--- config.mk ---
export PLATFORM = ihp-sg13g2
export DESIGN_NAME = toggle_cover_detect_flat
export DESIGN_NICKNAME = d
export VERILOG_FILES = /design/src/rtl/cover_pkg.sv /design/src/rtl/toggle_cover_detect_if.sv /design/src/rtl/cover_popcount.sv /design/src/rtl/toggle_cover_detect.sv /design/src/flat_wrapper.sv
export SDC_FILE = /design/constraint.sdc
export NUM_CORES = 1
export LEC_CHECK = 0
export CAP_MARGIN = 20
export CORE_UTILIZATION = 55
export CTS_CLUSTER_SIZE = 4
export DETAILED_ROUTE_END_ITERATION = 8
export DONT_BUFFER_PORTS = 1
export PLACE_DENSITY = 0.74
export SYNTH_ARGS = -nofsm -noshare
export SYNTH_HDL_FRONTEND = slang
export SYNTH_SLANG_ARGS = --single-unit
--- constraint.sdc ---
create_clock -name clock -period 3.5 [get_ports clock]
set_input_delay 0 -clock clock [delete_from_list [all_inputs] [get_ports clock]]
set_output_delay 0 -clock clock [all_outputs]
set_load 0.01 [all_outputs]
--- src/rtl/cover_pkg.sv ---
// cover_pkg: shared constants and the count-width helper for toggle coverage.
package cover_pkg;
  localparam int TOGGLE_WIDTH = 25;
  localparam int COVER_TOTAL  = TOGGLE_WIDTH;
  function automatic int cnt_width(input int w);
    return $clog2(w + 1);
  endfunction
endpackage

--- src/rtl/toggle_cover_detect_if.sv ---
// toggle_cover_detect_if: monitored signal in, per-bit toggle pulses and coverage status out.
interface toggle_cover_detect_if
  import cover_pkg::*;
#(parameter int WIDTH = TOGGLE_WIDTH);
  logic [WIDTH-1:0]            sig;
  logic                        en;
  logic                        clear;
  logic [WIDTH-1:0]            valid;
  logic [cnt_width(WIDTH)-1:0] covered_cnt;
  logic                        all_covered;
  modport master (output sig, en, clear, input valid, covered_cnt, all_covered);
  modport slave  (input sig, en, clear, output valid, covered_cnt, all_covered);
endinterface

--- src/rtl/cover_popcount.sv ---
// cover_popcount: combinational population count of a WIDTH-bit vector.
module cover_popcount
  import cover_pkg::*;
#(parameter int WIDTH = TOGGLE_WIDTH)(
  input  logic [WIDTH-1:0]            bits,
  output logic [cnt_width(WIDTH)-1:0] count
);
  localparam int CW = cnt_width(WIDTH);
  always_comb begin
    count = '0;
    for (int i = 0; i < WIDTH; i++) count = count + CW'(bits[i]);
  end
endmodule

--- src/rtl/toggle_cover_detect.sv ---
// toggle_cover_detect: per-bit toggle detector with covered mask and count.
// Define TOGGLE_COVER_STICKY_EN to report each bit at most once between clears.
module toggle_cover_detect
  import cover_pkg::*;
#(parameter int WIDTH = COVER_TOTAL)(
  input logic             clock,
  input logic             reset,
  toggle_cover_detect_if.slave bus
);
  localparam int CW = cnt_width(WIDTH);
  logic [WIDTH-1:0] prev, mask, toggle, mask_base, mask_next, valid_next;
  logic [CW-1:0]    cnt_next;
  logic             primed;
  always_comb begin
    toggle    = (bus.en && primed) ? bus.sig ^ prev : '0;
    mask_base = bus.clear ? '0 : mask;
    mask_next = mask_base | toggle;
`ifdef TOGGLE_COVER_STICKY_EN
    valid_next = toggle & ~mask_base;
`else
    valid_next = toggle;
`endif
  end
  cover_popcount #(.WIDTH(WIDTH)) u_popcount (.bits(mask_next), .count(cnt_next));
  always_ff @(posedge clock or negedge reset)
    if (!reset) begin
      bus.valid       <= '0;
      bus.covered_cnt <= '0;
      bus.all_covered <= 1'b0;
      prev            <= '0;
      mask            <= '0;
      primed          <= 1'b0;
    end else begin
      bus.valid       <= valid_next;
      bus.covered_cnt <= cnt_next;
      bus.all_covered <= cnt_next == CW'(WIDTH);
      mask            <= mask_next;
      if (bus.en) begin
        prev   <= bus.sig;
        primed <= 1'b1;
      end
    end
endmodule
--- src/flat_wrapper.sv ---
// flat-port wrapper written by rule: the top's interface ports become plain ports
module toggle_cover_detect_flat import cover_pkg::*;
#(parameter int WIDTH = COVER_TOTAL)
  (clock, reset, bus_sig, bus_en, bus_clear, bus_valid, bus_covered_cnt, bus_all_covered);
  toggle_cover_detect_if #(.WIDTH(WIDTH)) bus_i ();
  input logic clock;
  input logic reset;
  input wire logic [$bits(bus_i.sig)-1:0] bus_sig;
  input wire logic [$bits(bus_i.en)-1:0] bus_en;
  input wire logic [$bits(bus_i.clear)-1:0] bus_clear;
  output wire logic [$bits(bus_i.valid)-1:0] bus_valid;
  output wire logic [$bits(bus_i.covered_cnt)-1:0] bus_covered_cnt;
  output wire logic [$bits(bus_i.all_covered)-1:0] bus_all_covered;
  assign bus_i.sig = bus_sig;
  assign bus_i.en = bus_en;
  assign bus_i.clear = bus_clear;
  assign bus_valid = bus_i.valid;
  assign bus_covered_cnt = bus_i.covered_cnt;
  assign bus_all_covered = bus_i.all_covered;
  toggle_cover_detect #(.WIDTH(WIDTH)) u_core (.clock(clock), .reset(reset), .bus(bus_i));
endmodule
Yosys cells after proc, flatten, opt, wreduce, memory -nomap -nowiden
Cells that the tools add are included.
{ "word_totals": {"register_bits": 82, "inputBits": 29, "output_inout_bits": 31, "elab_cells": 36} }
{ "classes": {"add_sub_neg": 24, "n_eq_ne": 1, "n_mux": 2, "bitwise_logic": 2, "n_reduce_logical": 1} }
{ "ops": {"columns": ["op", "n"], "rows": [
  ["adder 5 x 1 -> 5 bit", 20],
  ["two-way mux 25 bit", 2],
  ["OR 25 bit", 1],
  ["XOR 25 bit", 1],
  ["adder 4 x 1 -> 5 bit", 1],
  ["== test 5 bit, second input constant", 1],
  ["adder 3 x 1 -> 4 bit", 1],
  ["adder 2 x 1 -> 3 bit", 1],
  ["adder 1 x 1 -> 2 bit", 1],
  ["logical AND 1 bit", 1]
]} }

Longest topological paths before layout
Gate-level depths: netlist (run 1).
{ "logic_depth": {"depth_word": 28, "mapped_depth": 20, "mapped_depth_nobuf": 17} }

By module
Synthesis (run 1) repeated with hierarchy kept, for this count alone.
{ "unflattened": {"hier_cells": 422, "hier_area_um2": 7643.9} }
{ "by_module_without_submodules": {"columns": ["mod", "instances", "cells_each", "area_per_inst_um2", "seq_area_each_um2"], "rows": [
  ["toggle_cover_detect", 1, 221, 5617.4, 4017.1],
  ["cover_popcount", 1, 201, 2026.5, 0.0]
]} }

Worst setup path after synthesis (run 1)
No wires, ideal clock.
{ "synth_timing": {"kind": "flip-flop to flip-flop", "start": "register u_core.primed", "end": "register, netlist name u_core.bus.covered_cnt[3]", "arrival_time_ns": 2.397, "path_slack_ns": 0.983, "path_stages_with_launch": 18, "path_buffers": 2, "cell_sequence": "dfrbpq_1 > nand2_2 > buf_8 > o21ai_1 > xnor2_1 > xnor2_1 > xnor2_1 > xnor2_1 > xnor2_1 > o21ai_1 > xnor2_1 > xnor2_1 > a221oi_1 > or3_1 > buf_8 > a21o_1 > a22oi_1 > nand2_1"} }
{ "synth_rtl": {"columns": ["element", "line_no", "text"], "rows": [
  ["start, declared", "toggle_cover_detect.sv:13", "logic primed;"],
  ["start signal, assigned", "toggle_cover_detect.sv:32", "primed <= 1'b0;"],
  ["start signal, assigned", "toggle_cover_detect.sv:40", "primed <= 1'b1;"],
  ["logical AND 1 bit", "toggle_cover_detect.sv:15", "toggle = (bus.en && primed) ? bus.sig ^ prev : '0;"],
  ["two-way mux 25 bit", "toggle_cover_detect.sv:15", null],
  ["OR 25 bit", "toggle_cover_detect.sv:17", "mask_next = mask_base | toggle;"],
  ["net u_core.mask_next[7]", "toggle_cover_detect.sv:11", "logic [WIDTH-1:0] prev, mask, toggle, mask_base, mask_next, valid_next;"],
  ["adder 5 x 1 -> 5 bit (18 in a row)", "cover_popcount.sv:11", "for (int i = 0; i < WIDTH; i++) count = count + CW'(bits[i]);"],
  ["net u_core.cnt_next[3]", "toggle_cover_detect.sv:12", "logic [CW-1:0] cnt_next;"]
]} }
The timed path passes the listed nets, and every way through them passes these cells.
A chain may end at the register's enable or synchronous reset.

Worst setup path after layout (run 1)
{ "layout_timing": {"start": "input port bus_en", "end": "register, netlist name u_core.bus.covered_cnt[3]"} }
{ "layout_via": {"elab_chain_len": 27} }
{ "layout_lines": {"columns": ["element", "line_no", "text"], "rows": [
  ["start, declared", "flat_wrapper.sv:9", "input wire logic [$bits(bus_i.en)-1:0] bus_en;"],
  ["logical AND 1 bit *", "toggle_cover_detect.sv:15", null],
  ["two-way mux 25 bit *", "toggle_cover_detect.sv:15", null],
  ["OR 25 bit *", "toggle_cover_detect.sv:17", null],
  ["adder 1 x 1 -> 2 bit", "cover_popcount.sv:11", null],
  ["adder 2 x 1 -> 3 bit", "cover_popcount.sv:11", null],
  ["adder 3 x 1 -> 4 bit", "cover_popcount.sv:11", null],
  ["adder 4 x 1 -> 5 bit", "cover_popcount.sv:11", null],
  ["adder 5 x 1 -> 5 bit (19 in a row)", "cover_popcount.sv:11", null],
  ["adder 5 x 1 -> 5 bit *", "cover_popcount.sv:11", null],
  ["net u_core.cnt_next[3]", "toggle_cover_detect.sv:12", null]
]} }
Mark *: on every way through the listed nets, which the timed path passes. The rest lies on a longest branch.

==> results of run 1 <==
[cells in the mapped netlist]
master	instances
dfrbpq_1	82
xnor2_1	55
nor2_1	44
o21ai_1	29
mux2_1	27
buf_1	21
nand2b_1	21
nand2_1	19
a21o_1	14
a21oi_1	14
inv_1	12
xor2_1	10
and2_1	6
a221oi_1	5
a22oi_1	5
nor2b_1	5
or2_1	5
and3_1	4
nand3_1	4
nand3b_1	3
nor3_1	3
and2_2	2
buf_8	2
nand4_1	2
a21oi_2	1
buf_16	1
buf_2	1
nand2_2	1
nor3_2	1
nor4_1	1
or3_1	1
[layer usage]
metal,track usage,share of wire
Metal2,0.201,0.58
Metal5,0,0
Metal4,0,0.011
Metal3,0.104,0.41
[critical path, stage by stage]
cell and delay (ns):
dlygate4sd3_1 0.50, nand2_2 0.14, buf_1 0.14, buf_1 0.16, buf_1 0.17, o21ai_1 0.31
xor2_1 0.19, xnor2_1 0.23, xnor2_1 0.12, a221oi_1 0.17, o21ai_1 0.13, xnor2_1 0.13
xnor2_1 0.18, a221oi_1 0.16, nor3_1 0.24, mux2_1 0.17, nand4_1 0.13, nand2_1 0.05
[power breakdown]
| group | switching [W] | total (W) | internal, W |
|---|---|---|---|
| Sequential | 0.0000472 | 0.00152 | 0.00147 |
| Clock | 0.000254 | 0.000611 | 0.000357 |
| Combinational | 0.000914 | 0.00162 | 0.000706 |
| Total | 0.00121 | 0.00375 | 0.00253 |
[worst paths after layout]
check	startpoint	endpoint	slack [ns]	cells past startpoint
min in group asynchronous	reset	u_core.mask[12]	0.38	2
worst max-delay path	bus_en	u_core.bus.covered_cnt[3]	0.39	18
worst min register to register	u_core.primed	u_core.primed	0.31	1
worst min-delay path	bus_en	u_core.prev[3]	0.16	2
max in group asynchronous	reset	u_core.bus.valid[8]	2.41	5
worst max register to register	u_core.primed	u_core.bus.covered_cnt[3]	0.41	17
[sequential cells by signal, summed over array words and instances (netlist names)]
signal / cells
u_core.bus.valid: 25
u_core.bus.all_covered: 1
u_core.prev: 25
u_core.mask: 25
u_core.primed: 1
u_core.bus.covered_cnt: 5
[cells by family (layout without fill, tap and decap cells)]
family                 count (synthesis)  in the layout  synth area share
AND/OR/NAND/NOR                      122            122             0.138
buffers and inverters                 37            115            0.0425
XOR/XNOR                              65             65             0.125
flip-flops                            82             82             0.534
multiplexers                          27             27            0.0652
AO/OA/AOI/OAI                         68             68            0.0943
[timing repair]
item                                    4_1_cts  5_1_grt
hold endpoints to repair                    153        0
setup buffers                                 0        0
hold buffers                                 49        0
endpoints found under the setup margin        0        0
[area by class of cell]
cell class                      instances  area, sq um  share of cell area
Clock buffer                           17          392              0.0450
Multi-Input combinational cell        282         3180               0.366
Clock inverter                         14         76.2             0.00876
Timing Repair Buffer                   72          967               0.111
Sequential cell                        82         4020               0.462
Inverter                               12         65.3             0.00751
[metrics by stage]
stage	worst slack, ns	cell area [sq um]	hold WS [ns]	instances
floorplan	0.983	7520	0.0970	401
global placement	0.554	7320	0.131	383
detailed placement	0.461	7320	0.131	383
CTS	0.393	8580	0.162	463
global route	0.0982	8700	0.157	479
finish	0.390	8700	0.162	479
==> reports/metrics.yaml, run 1 <==
status:
  status: "finished, violations left"
  violations: "max-fanout violations"
detailed_routing:
  drt_iter0_drc: 145
  dr_wl_metal3_mm: 5.18
  routed-wl-metal4_um: 142
  drtAntennaViolNets: 0
  postRouteWirelength_mm: 12.7
  metal2_length_mm: 7.37
  firstDrtPassIters: 4
  via_per_inst: 6.10
  vias: 2920
  drc: 0
  wl_per_cell_um: 26.5
cells_and_area:
  mostFrequentLayoutCell: "dfrbpq_1"
  area_growth_pct: 15.7
  antenna_cells: 0
  drive_gt1_frac: 0.0459
  post-route-util: 0.658
  nets: 496
  final_cell_mix: "82 x dfrbpq_1, 55 x xnor2_1, 49 x dlygate4sd3_1"
  fillers: 619
synthesis:
  netlist_area_sq_mm: 0.00752
  yosysTopAreaCellShare: 0.534
  syn_area_per_cell_sq_um: 18.8
  synth_top_area_cell: "dfrbpq_1"
  postSynthCellCount: 401
  ys_types: 31
  ys_seq_area_frac: 0.534
  yosysWarnings: 1
  ys_seq_elements: 82
  synthTopCellsByArea: "dfrbpq_1 53%, xnor2_1 11%, mux2_1 6.5%, nor2_1 4.2%, o21ai_1 3.5%"
  syn-num-nets: 430
timing:
  drv_fanout: 1
  hold_viol_final: 0
  fin_skew_ns: 0.00751
  fmax_mhz: 322
  tightest_slew_ns: 0.472
  rsz0062_at_grt: "no"
  slew_headroom: 0.812
  finalCriticalPeriod_ns: 3.11
  setup_violations: 0
  tns_ns: 0
  post-route-period-util: 0.889
  final_max_slew_viol_count: 0
floorplanning:
  nWellTaps: 0
  floorplan.rows: 30
  fp.coreArea_sq_mm: 0.0132
  die_h_um: 152
  fp.dieW_um: 152
  initial_utilization: 0.568
  ios: 60
  die_area_sq_mm: 0.0231
setup_path:
  start_kind: "primary input"
  path_class: "in -> reg"
  crit_path_end_kind: "flop"
  critical_path_required_ns: 3.72
  worstPathArrival_ns: 3.33
  cp_max_fo: 22
place:
  gp_congestion: 0.483
  io_buffer_count: 0
  hpwl_mm: 8.02
clock_network:
  cts-htree-levels: 4
  numClockSinks: 82
  clk_latency_ns: 0.34
  clk_pin_slew_worst_paths_ns: 0.04
  cts_tree: "done"
  cts-root-buf: "buf_4"
  clockBufferDepth: 2
  cts_buffers: 17
  cts_resized: 0
global_route:
  globalRouteOverflowTotal: 0
  grt_pass1_vias: 2930
  grt_use_total: 0.0731
  grt_max_degree: 83
  grt_first_pass_wirelength_mm: 19.3
  antenna_found_initial: 0
pwr:
  p_leak_nw: 347
  max-vdd-ir-drop_mv: 14.5
  p_total_w: 0.00375
  pwr_density_cell_mw_per_mm2: 431
min_path:
  hold_path_class: "in -> reg"
job:
  cap_violations: 0
Note: power is estimated with default switching activity, not from simulation.
==> run 2, diff against run 1 <==
==> constraint.sdc (replaced) <==
create_clock -name clock -period 3.7 [get_ports clock]
set_input_delay 0 -clock clock [delete_from_list [all_inputs] [get_ports clock]]
set_output_delay 0 -clock clock [all_outputs]
set_load 0.01 [all_outputs]
==> reports/metrics.yaml, run 2 (synthesis results as in run 1) <==
place:
  hpwl_mm: 7.95  # -0.87%
  gp_congestion: 0.483  # unchanged
  io_buffer_count: 0  # unchanged
min_path:
  hold_path_class: "in -> reg"
  hold_end: "u_core.prev[8]"
  whs_path_depth: 2  # unchanged
  hp-start: "bus_en"
detailed_routing:
  firstDrtPassIters: 5  # +1
  via_per_inst: 6.14  # +0.70%
  vias: 2959  # +1.3%
  wl_per_cell_um: 25.9  # -2.2%
  drt_iter0_drc: 128  # -12%
  postRouteWirelength_mm: 12.5  # -1.6%
  drtAntennaViolNets: 0  # unchanged
  drc: 0  # unchanged
floorplanning:
  floorplan.rows: 30  # unchanged
  fp.dieW_um: 152  # unchanged
  nWellTaps: 0  # unchanged
  ios: 60  # unchanged
  die_h_um: 152  # unchanged
  die_area_sq_mm: 0.0231  # unchanged
  initial_utilization: 0.568  # unchanged
  fp.coreArea_sq_mm: 0.0132  # unchanged
setup_path:
  timing.critical_path.depth: 17  # -1
  path_class: "reg -> reg"
  crit_path_end_kind: "flop"
  cp_slowest_stage_delay_ns: 0.31  # -0.19 ns
  start_kind: "flop"
  crit_family: "XOR/XNOR gates"
  crit_slowest_cell: "o21ai_1"
  rrSetupSlack_ns: 0.62  # +0.21 ns
  critical_path_required_ns: 3.92  # +0.20 ns
  r2r-start: "u_core.primed"
  path_buf_inv: 3  # -1
  worstPathArrival_ns: 3.29  # -0.04 ns
  reg2reg_to: "u_core.bus.covered_cnt[3]"
  crit_chain: "nand2_2 > buf_1 > buf_1 > buf_1 > o21ai_1 > xor2_1 > xnor2_1 > xor2_1 > xnor2_1 > xnor2_1 > and2_2 > or2_1 > o21ai_1 > nor3_1 > mux2_1 > nand4_1 > nand2_1"
  cp_max_fo: 8  # -64%
  reg2regPathDepth: 17  # unchanged
global_route:
  grt_first_pass_wirelength_mm: 19.4  # +0.70%
  antenna_found_initial: 0  # unchanged
  globalRouteOverflowTotal: 0  # unchanged
  grt_max_degree: 83  # unchanged
  grt_use_total: 0.0736  # +0.000468
  grt_pass1_vias: 2914  # -0.55%
cells_and_area:
  drive_gt1_frac: 0.0456  # -0.000286
  seqCellArea_sq_mm: 0.00402  # unchanged
  post-route-util: 0.661  # +0.00370
  area_growth_pct: 16.4
  nets: 499  # +0.60%
  mostFrequentLayoutCell: "dfrbpq_1"
  fillers: 615  # -0.65%
  multi_input_area_sq_mm: 0.00318  # unchanged
  antenna_cells: 0  # unchanged
  reg_top3: "u_core.bus.valid x25, u_core.mask x25, u_core.prev x25"
  final_cell_mix: "82 x dfrbpq_1, 55 x xnor2_1, 52 x dlygate4sd3_1"
clock_network:
  clk_pin_slew_worst_paths_ns: 0.04  # about the same
  cts_resized: 0  # unchanged
  numClockSinks: 82  # unchanged
  cts_tree: "done"
  cts-htree-levels: 4  # unchanged
  cts_buffers: 17  # unchanged
  cts-root-buf: "buf_4"
  clk_latency_ns: 0.34  # about the same
  clockBufferDepth: 2  # unchanged
timing:
  slew_headroom: 0.824  # +0.0125
  fmax_mhz: 325
  fin_skew_ns: 0.00639  # -0.00112 ns
  finalCriticalPeriod_ns: 3.08
  tns_ns: 0  # unchanged
  final_max_slew_viol_count: 0  # unchanged
  hold_viol_final: 0  # unchanged
  post-route-period-util: 0.831
  tightest_slew_ns: 0.440  # -0.0312 ns
  drv_fanout: 1  # unchanged
  rsz0062_at_grt: "no"
  setup_violations: 0  # unchanged
pwr:
  pwr_density_cell_mw_per_mm2: 406  # -5.9%
  p_leak_nw: 345  # -0.68%
  max-vdd-ir-drop_mv: 9.11  # -37%
  p_total_w: 0.00355  # -5.3%
status:
  status: "finished, violations left"
  violations: "max-fanout violations"
job:
  cap_violations: 0  # unchanged
==> run 2: report_power, final <==
group          switching [W]  total (W)  internal (W)
Combinational       0.000866    0.00154      0.000671
Sequential         0.0000432    0.00144       0.00139
Clock               0.000240   0.000578      0.000338
Total                0.00115    0.00355       0.00240
==> run 2: metal layers <==
| layer | GRT usage | part of all wire | wire [um] | vias up |
|---|---|---|---|---|
| Metal1 | - | - | - | 1547 |
| Metal2 | 0.203 | 0.58 | 7200 | 1358 |
| Metal3 | 0.104 | 0.41 | 5110 | 54 |
| Metal4 | 0 | 0.015 | 190 | 0 |
| Metal5 | 0 | 0 | 0 | - |
==> run 2: worst max path at each step <==
| stage | startpoint | end | slack, ns |
|---|---|---|---|
| 2_1_floorplan | u_core.primed | u_core.bus.covered_cnt[3] | 1.18 |
| 3_3_place_gp | u_core.primed | u_core.bus.all_covered | 0.75 |
| 3_5_place_dp | u_core.primed | u_core.bus.covered_cnt[4] | 0.66 |
| 4_1_cts | u_core.primed | u_core.bus.covered_cnt[3] | 0.63 |
| 5_1_grt | u_core.primed | u_core.bus.covered_cnt[4] | 0.35 |
| 6_report | u_core.primed | u_core.bus.covered_cnt[3] | 0.62 |
==> run 2: per-stage QoR <==
stage / hold slack, ns / area (sq um) / setup WS, ns / instances
2_1_floorplan: 0.0970 / 7520 / 1.18 / 401
3_3_place_gp: 0.131 / 7320 / 0.754 / 383
3_5_place_dp: 0.131 / 7320 / 0.661 / 383
4_1_cts: 0.161 / 8630 / 0.628 / 466
5_1_grt: 0.169 / 8750 / 0.354 / 482
6_report: 0.160 / 8750 / 0.624 / 482
==> run 2: cell type report <==
type / instances / area share
sequential: 82 / 0.459
multi-input combinational: 282 / 0.364
timing repair buffer: 75 / 0.116
clock buffer: 17 / 0.0448
clock inverter: 14 / 0.00871
inverter: 12 / 0.00747
==> run 2: what timing repair did <==
| item | in CTS | in global routing |
|---|---|---|
| hold buffers | 52 | 0 |
| hold endpoints to repair | 154 | 0 |
| setup buffers | 0 | 0 |
==> run 3, diff against run 2 <==
--- a/config.mk
+++ b/config.mk
@@ -10,7 +10,7 @@
 export CTS_CLUSTER_SIZE = 4
 export DETAILED_ROUTE_END_ITERATION = 8
 export DONT_BUFFER_PORTS = 1
-export PLACE_DENSITY = 0.74
+export PLACE_DENSITY = 0.77
 export SYNTH_ARGS = -nofsm -noshare
 export SYNTH_HDL_FRONTEND = slang
 export SYNTH_SLANG_ARGS = --single-unit
==> constraint.sdc (replaced) <==
create_clock -name clock -period 2.5 [get_ports clock]
set_input_delay 0 -clock clock [delete_from_list [all_inputs] [get_ports clock]]
set_output_delay 0 -clock clock [all_outputs]
set_load 0.01 [all_outputs]
==> reports/metrics.yaml, run 3 (synthesis results as in run 1) <==
setup_path:
  crit_top_cell: "xnor2_1"
  critical_path_required_ns: 2.72  # -1.20 ns
  crit_path_end_kind: "flop"
  worstPathArrival_ns: 2.88  # -0.41 ns
  cp_max_fo: 5  # -3
  cp_slowest_stage_delay_ns: 0.22  # -0.09 ns
  path_buf_inv: 4  # +1
  start_kind: "flop"
  crit_family: "XOR/XNOR gates"
  path_class: "reg -> reg"
  crit_slowest_cell: "or3_1"
  crit_chain: "nand2_2 > buf_8 > o21ai_1 > xnor2_1 > xnor2_1 > buf_1 > o21ai_1 > nor2b_1 > nor3_1 > xnor2_1 > xnor2_1 > xnor2_1 > buf_2 > a21oi_2 > or3_1 > buf_1 > a21o_1 > a22oi_1 > nand2_1"
min_path:
  hold_path_class: "in -> reg"
global_route:
  antenna_found_initial: 0  # unchanged
  grtUsagemetal3: 0.111  # +0.00746
  globalRouteOverflowTotal: 0  # unchanged
  grt_use_total: 0.0820  # +0.00843
  busiest_layer: "Metal2"
  grt_pass1_vias: 3284  # +13%
  grt_max_degree: 83  # unchanged
  grt_first_pass_wirelength_mm: 21.7  # +12%
  metal2_usage: 0.231  # +0.0283
  metal4_usage: 0.000786  # +0.000786
timing:
  finalCriticalPeriod_ns: 2.66  # -0.417 ns
  setup_violations: 4  # +4
  fin_ws_ns: -0.159  # -0.783 ns
  post-route-period-util: 1.06  # +0.232
  fin_skew_ns: 0.00489  # -0.00151 ns
  fmax_mhz: 376  # +16%
  tightest_slew_ns: 0.279  # -0.161 ns
  hold_viol_final: 0  # unchanged
  drv_fanout: 1  # unchanged
  slew_headroom: 0.889  # +0.0644
  rsz0062_at_grt: "yes"
  final_max_slew_viol_count: 0  # unchanged
detailed_routing:
  vias: 3380  # +14%
  wl_per_cell_um: 25.2  # -2.8%
  via_per_inst: 5.99  # -2.4%
  drc: 0  # unchanged
  drtAntennaViolNets: 0  # unchanged
  postRouteWirelength_mm: 14.2  # +14%
  drt_iter0_drc: 244  # +91%
  firstDrtPassIters: 5  # unchanged
place:
  hpwl_mm: 8.34  # +4.9%
  io_buffer_count: 0  # unchanged
  gp_congestion: 0.490  # +1.3%
  dpl_cell_area_sq_mm: 0.00768  # +4.9%
clock_network:
  clk_pin_slew_worst_paths_ns: 0.04  # about the same
  cts_tree: "done"
  clk_latency_ns: 0.33  # about the same
  clockBufferDepth: 2  # unchanged
  cts-root-buf: "buf_4"
  numClockSinks: 82  # unchanged
  cts_buffers: 17  # unchanged
  cts-htree-levels: 4  # unchanged
job:
  cap_violations: 0  # unchanged
floorplanning:
  fp.dieW_um: 152  # unchanged
  ios: 60  # unchanged
  initial_utilization: 0.568  # unchanged
  die_area_sq_mm: 0.0231  # unchanged
  fp.coreArea_sq_mm: 0.0132  # unchanged
  nWellTaps: 0  # unchanged
  floorplan.rows: 30  # unchanged
  die_h_um: 152  # unchanged
cells_and_area:
  area_growth_pct: 27.1
  final_area_sq_mm: 0.00955  # +9.2%
  multi_input_area_sq_mm: 0.00323  # +1.4%
  fillers: 544  # -12%
  seqCellArea_sq_mm: 0.00402  # about the same
  mostFrequentLayoutCell: "buf_1"
  final_cell_mix: "82 x buf_1, 81 x dfrbpq_1, 58 x dlygate4sd3_1"
  drive_gt1_frac: 0.0869  # +0.0412
  antenna_cells: 0  # unchanged
  reg_top3: "u_core.bus.valid x25, u_core.mask x25, u_core.prev x25"
  nets: 581  # +16%
status:
  status: "finished, violations left"
  violations: "max-fanout violations, negative setup slack"
==> run 3: timing repair <==
| item | 4_1_cts | 5_1_grt |
|---|---|---|
| hold buffers | 58 | 0 |
| endpoints found under the setup margin | 4 | 5 |
| gates resized for setup | 16 | 10 |
| pin swaps | 33 | 18 |
| endpoints found under the hold margin | 152 | 0 |
| setup buffers | 24 | 8 |
==> run 3: area by class of cell <==
class,instances,area share
Clock inverter,14,0.00798
Multi-Input combinational cell,282,0.338
Timing Repair Buffer,157,0.186
Clock buffer,17,0.0410
Inverter,12,0.00703
Sequential cell,82,0.421
==> run 3: path summary, 6_finish.rpt <==
kind,from,to,slack [ns],cells past startpoint
setup reg to reg,u_core.primed,u_core.bus.covered_cnt[3],-0.16,19
hold / removal,bus_en,u_core.bus.valid[5],0.01,4
max in group asynchronous,reset,u_core.bus.valid[14],1.58,4
hold reg to reg,u_core.prev[14],u_core.bus.valid[14],0.33,2
setup / recovery,u_core.primed,u_core.bus.covered_cnt[3],-0.16,19
min in group asynchronous,reset,u_core.mask[3],0.43,2
==> run 3: metrics by stage <==
step	std cells	setup TNS (ns)	setup slack [ns]	hold slack, ns	util
2_1_floorplan	401	-0.00703	-0.00561	0.0970	-
3_3_place_gp	428	-0.00187	-0.00187	0.131	0.580
3_5_place_dp	428	-0.494	-0.167	0.131	0.580
4_1_cts	541	-0.0658	-0.0249	0.000919	0.707
5_1_grt	564	-1.23	-0.286	0.0165	0.722
6_report	564	-0.397	-0.159	0.00957	0.722
==> run 3: routing by layer <==
| metal | vias up | wire [um] |
|---|---|---|
| Metal5 | - | 0 |
| Metal4 | 0 | 574 |
| Metal3 | 97 | 5610 |
| Metal2 | 1573 | 8030 |
| Metal1 | 1710 | - |
==> run 3: tightest hold or removal path, stage by stage <==
cell and delay [ns]:
nand2_2 0.06, buf_2 0.11, nor2_1 0.06, buf_1 0.07
Power of run 3 is left out: the tool's default activity adds up to more than one toggle a clock period on the data nets, which glitch-free logic cannot reach.
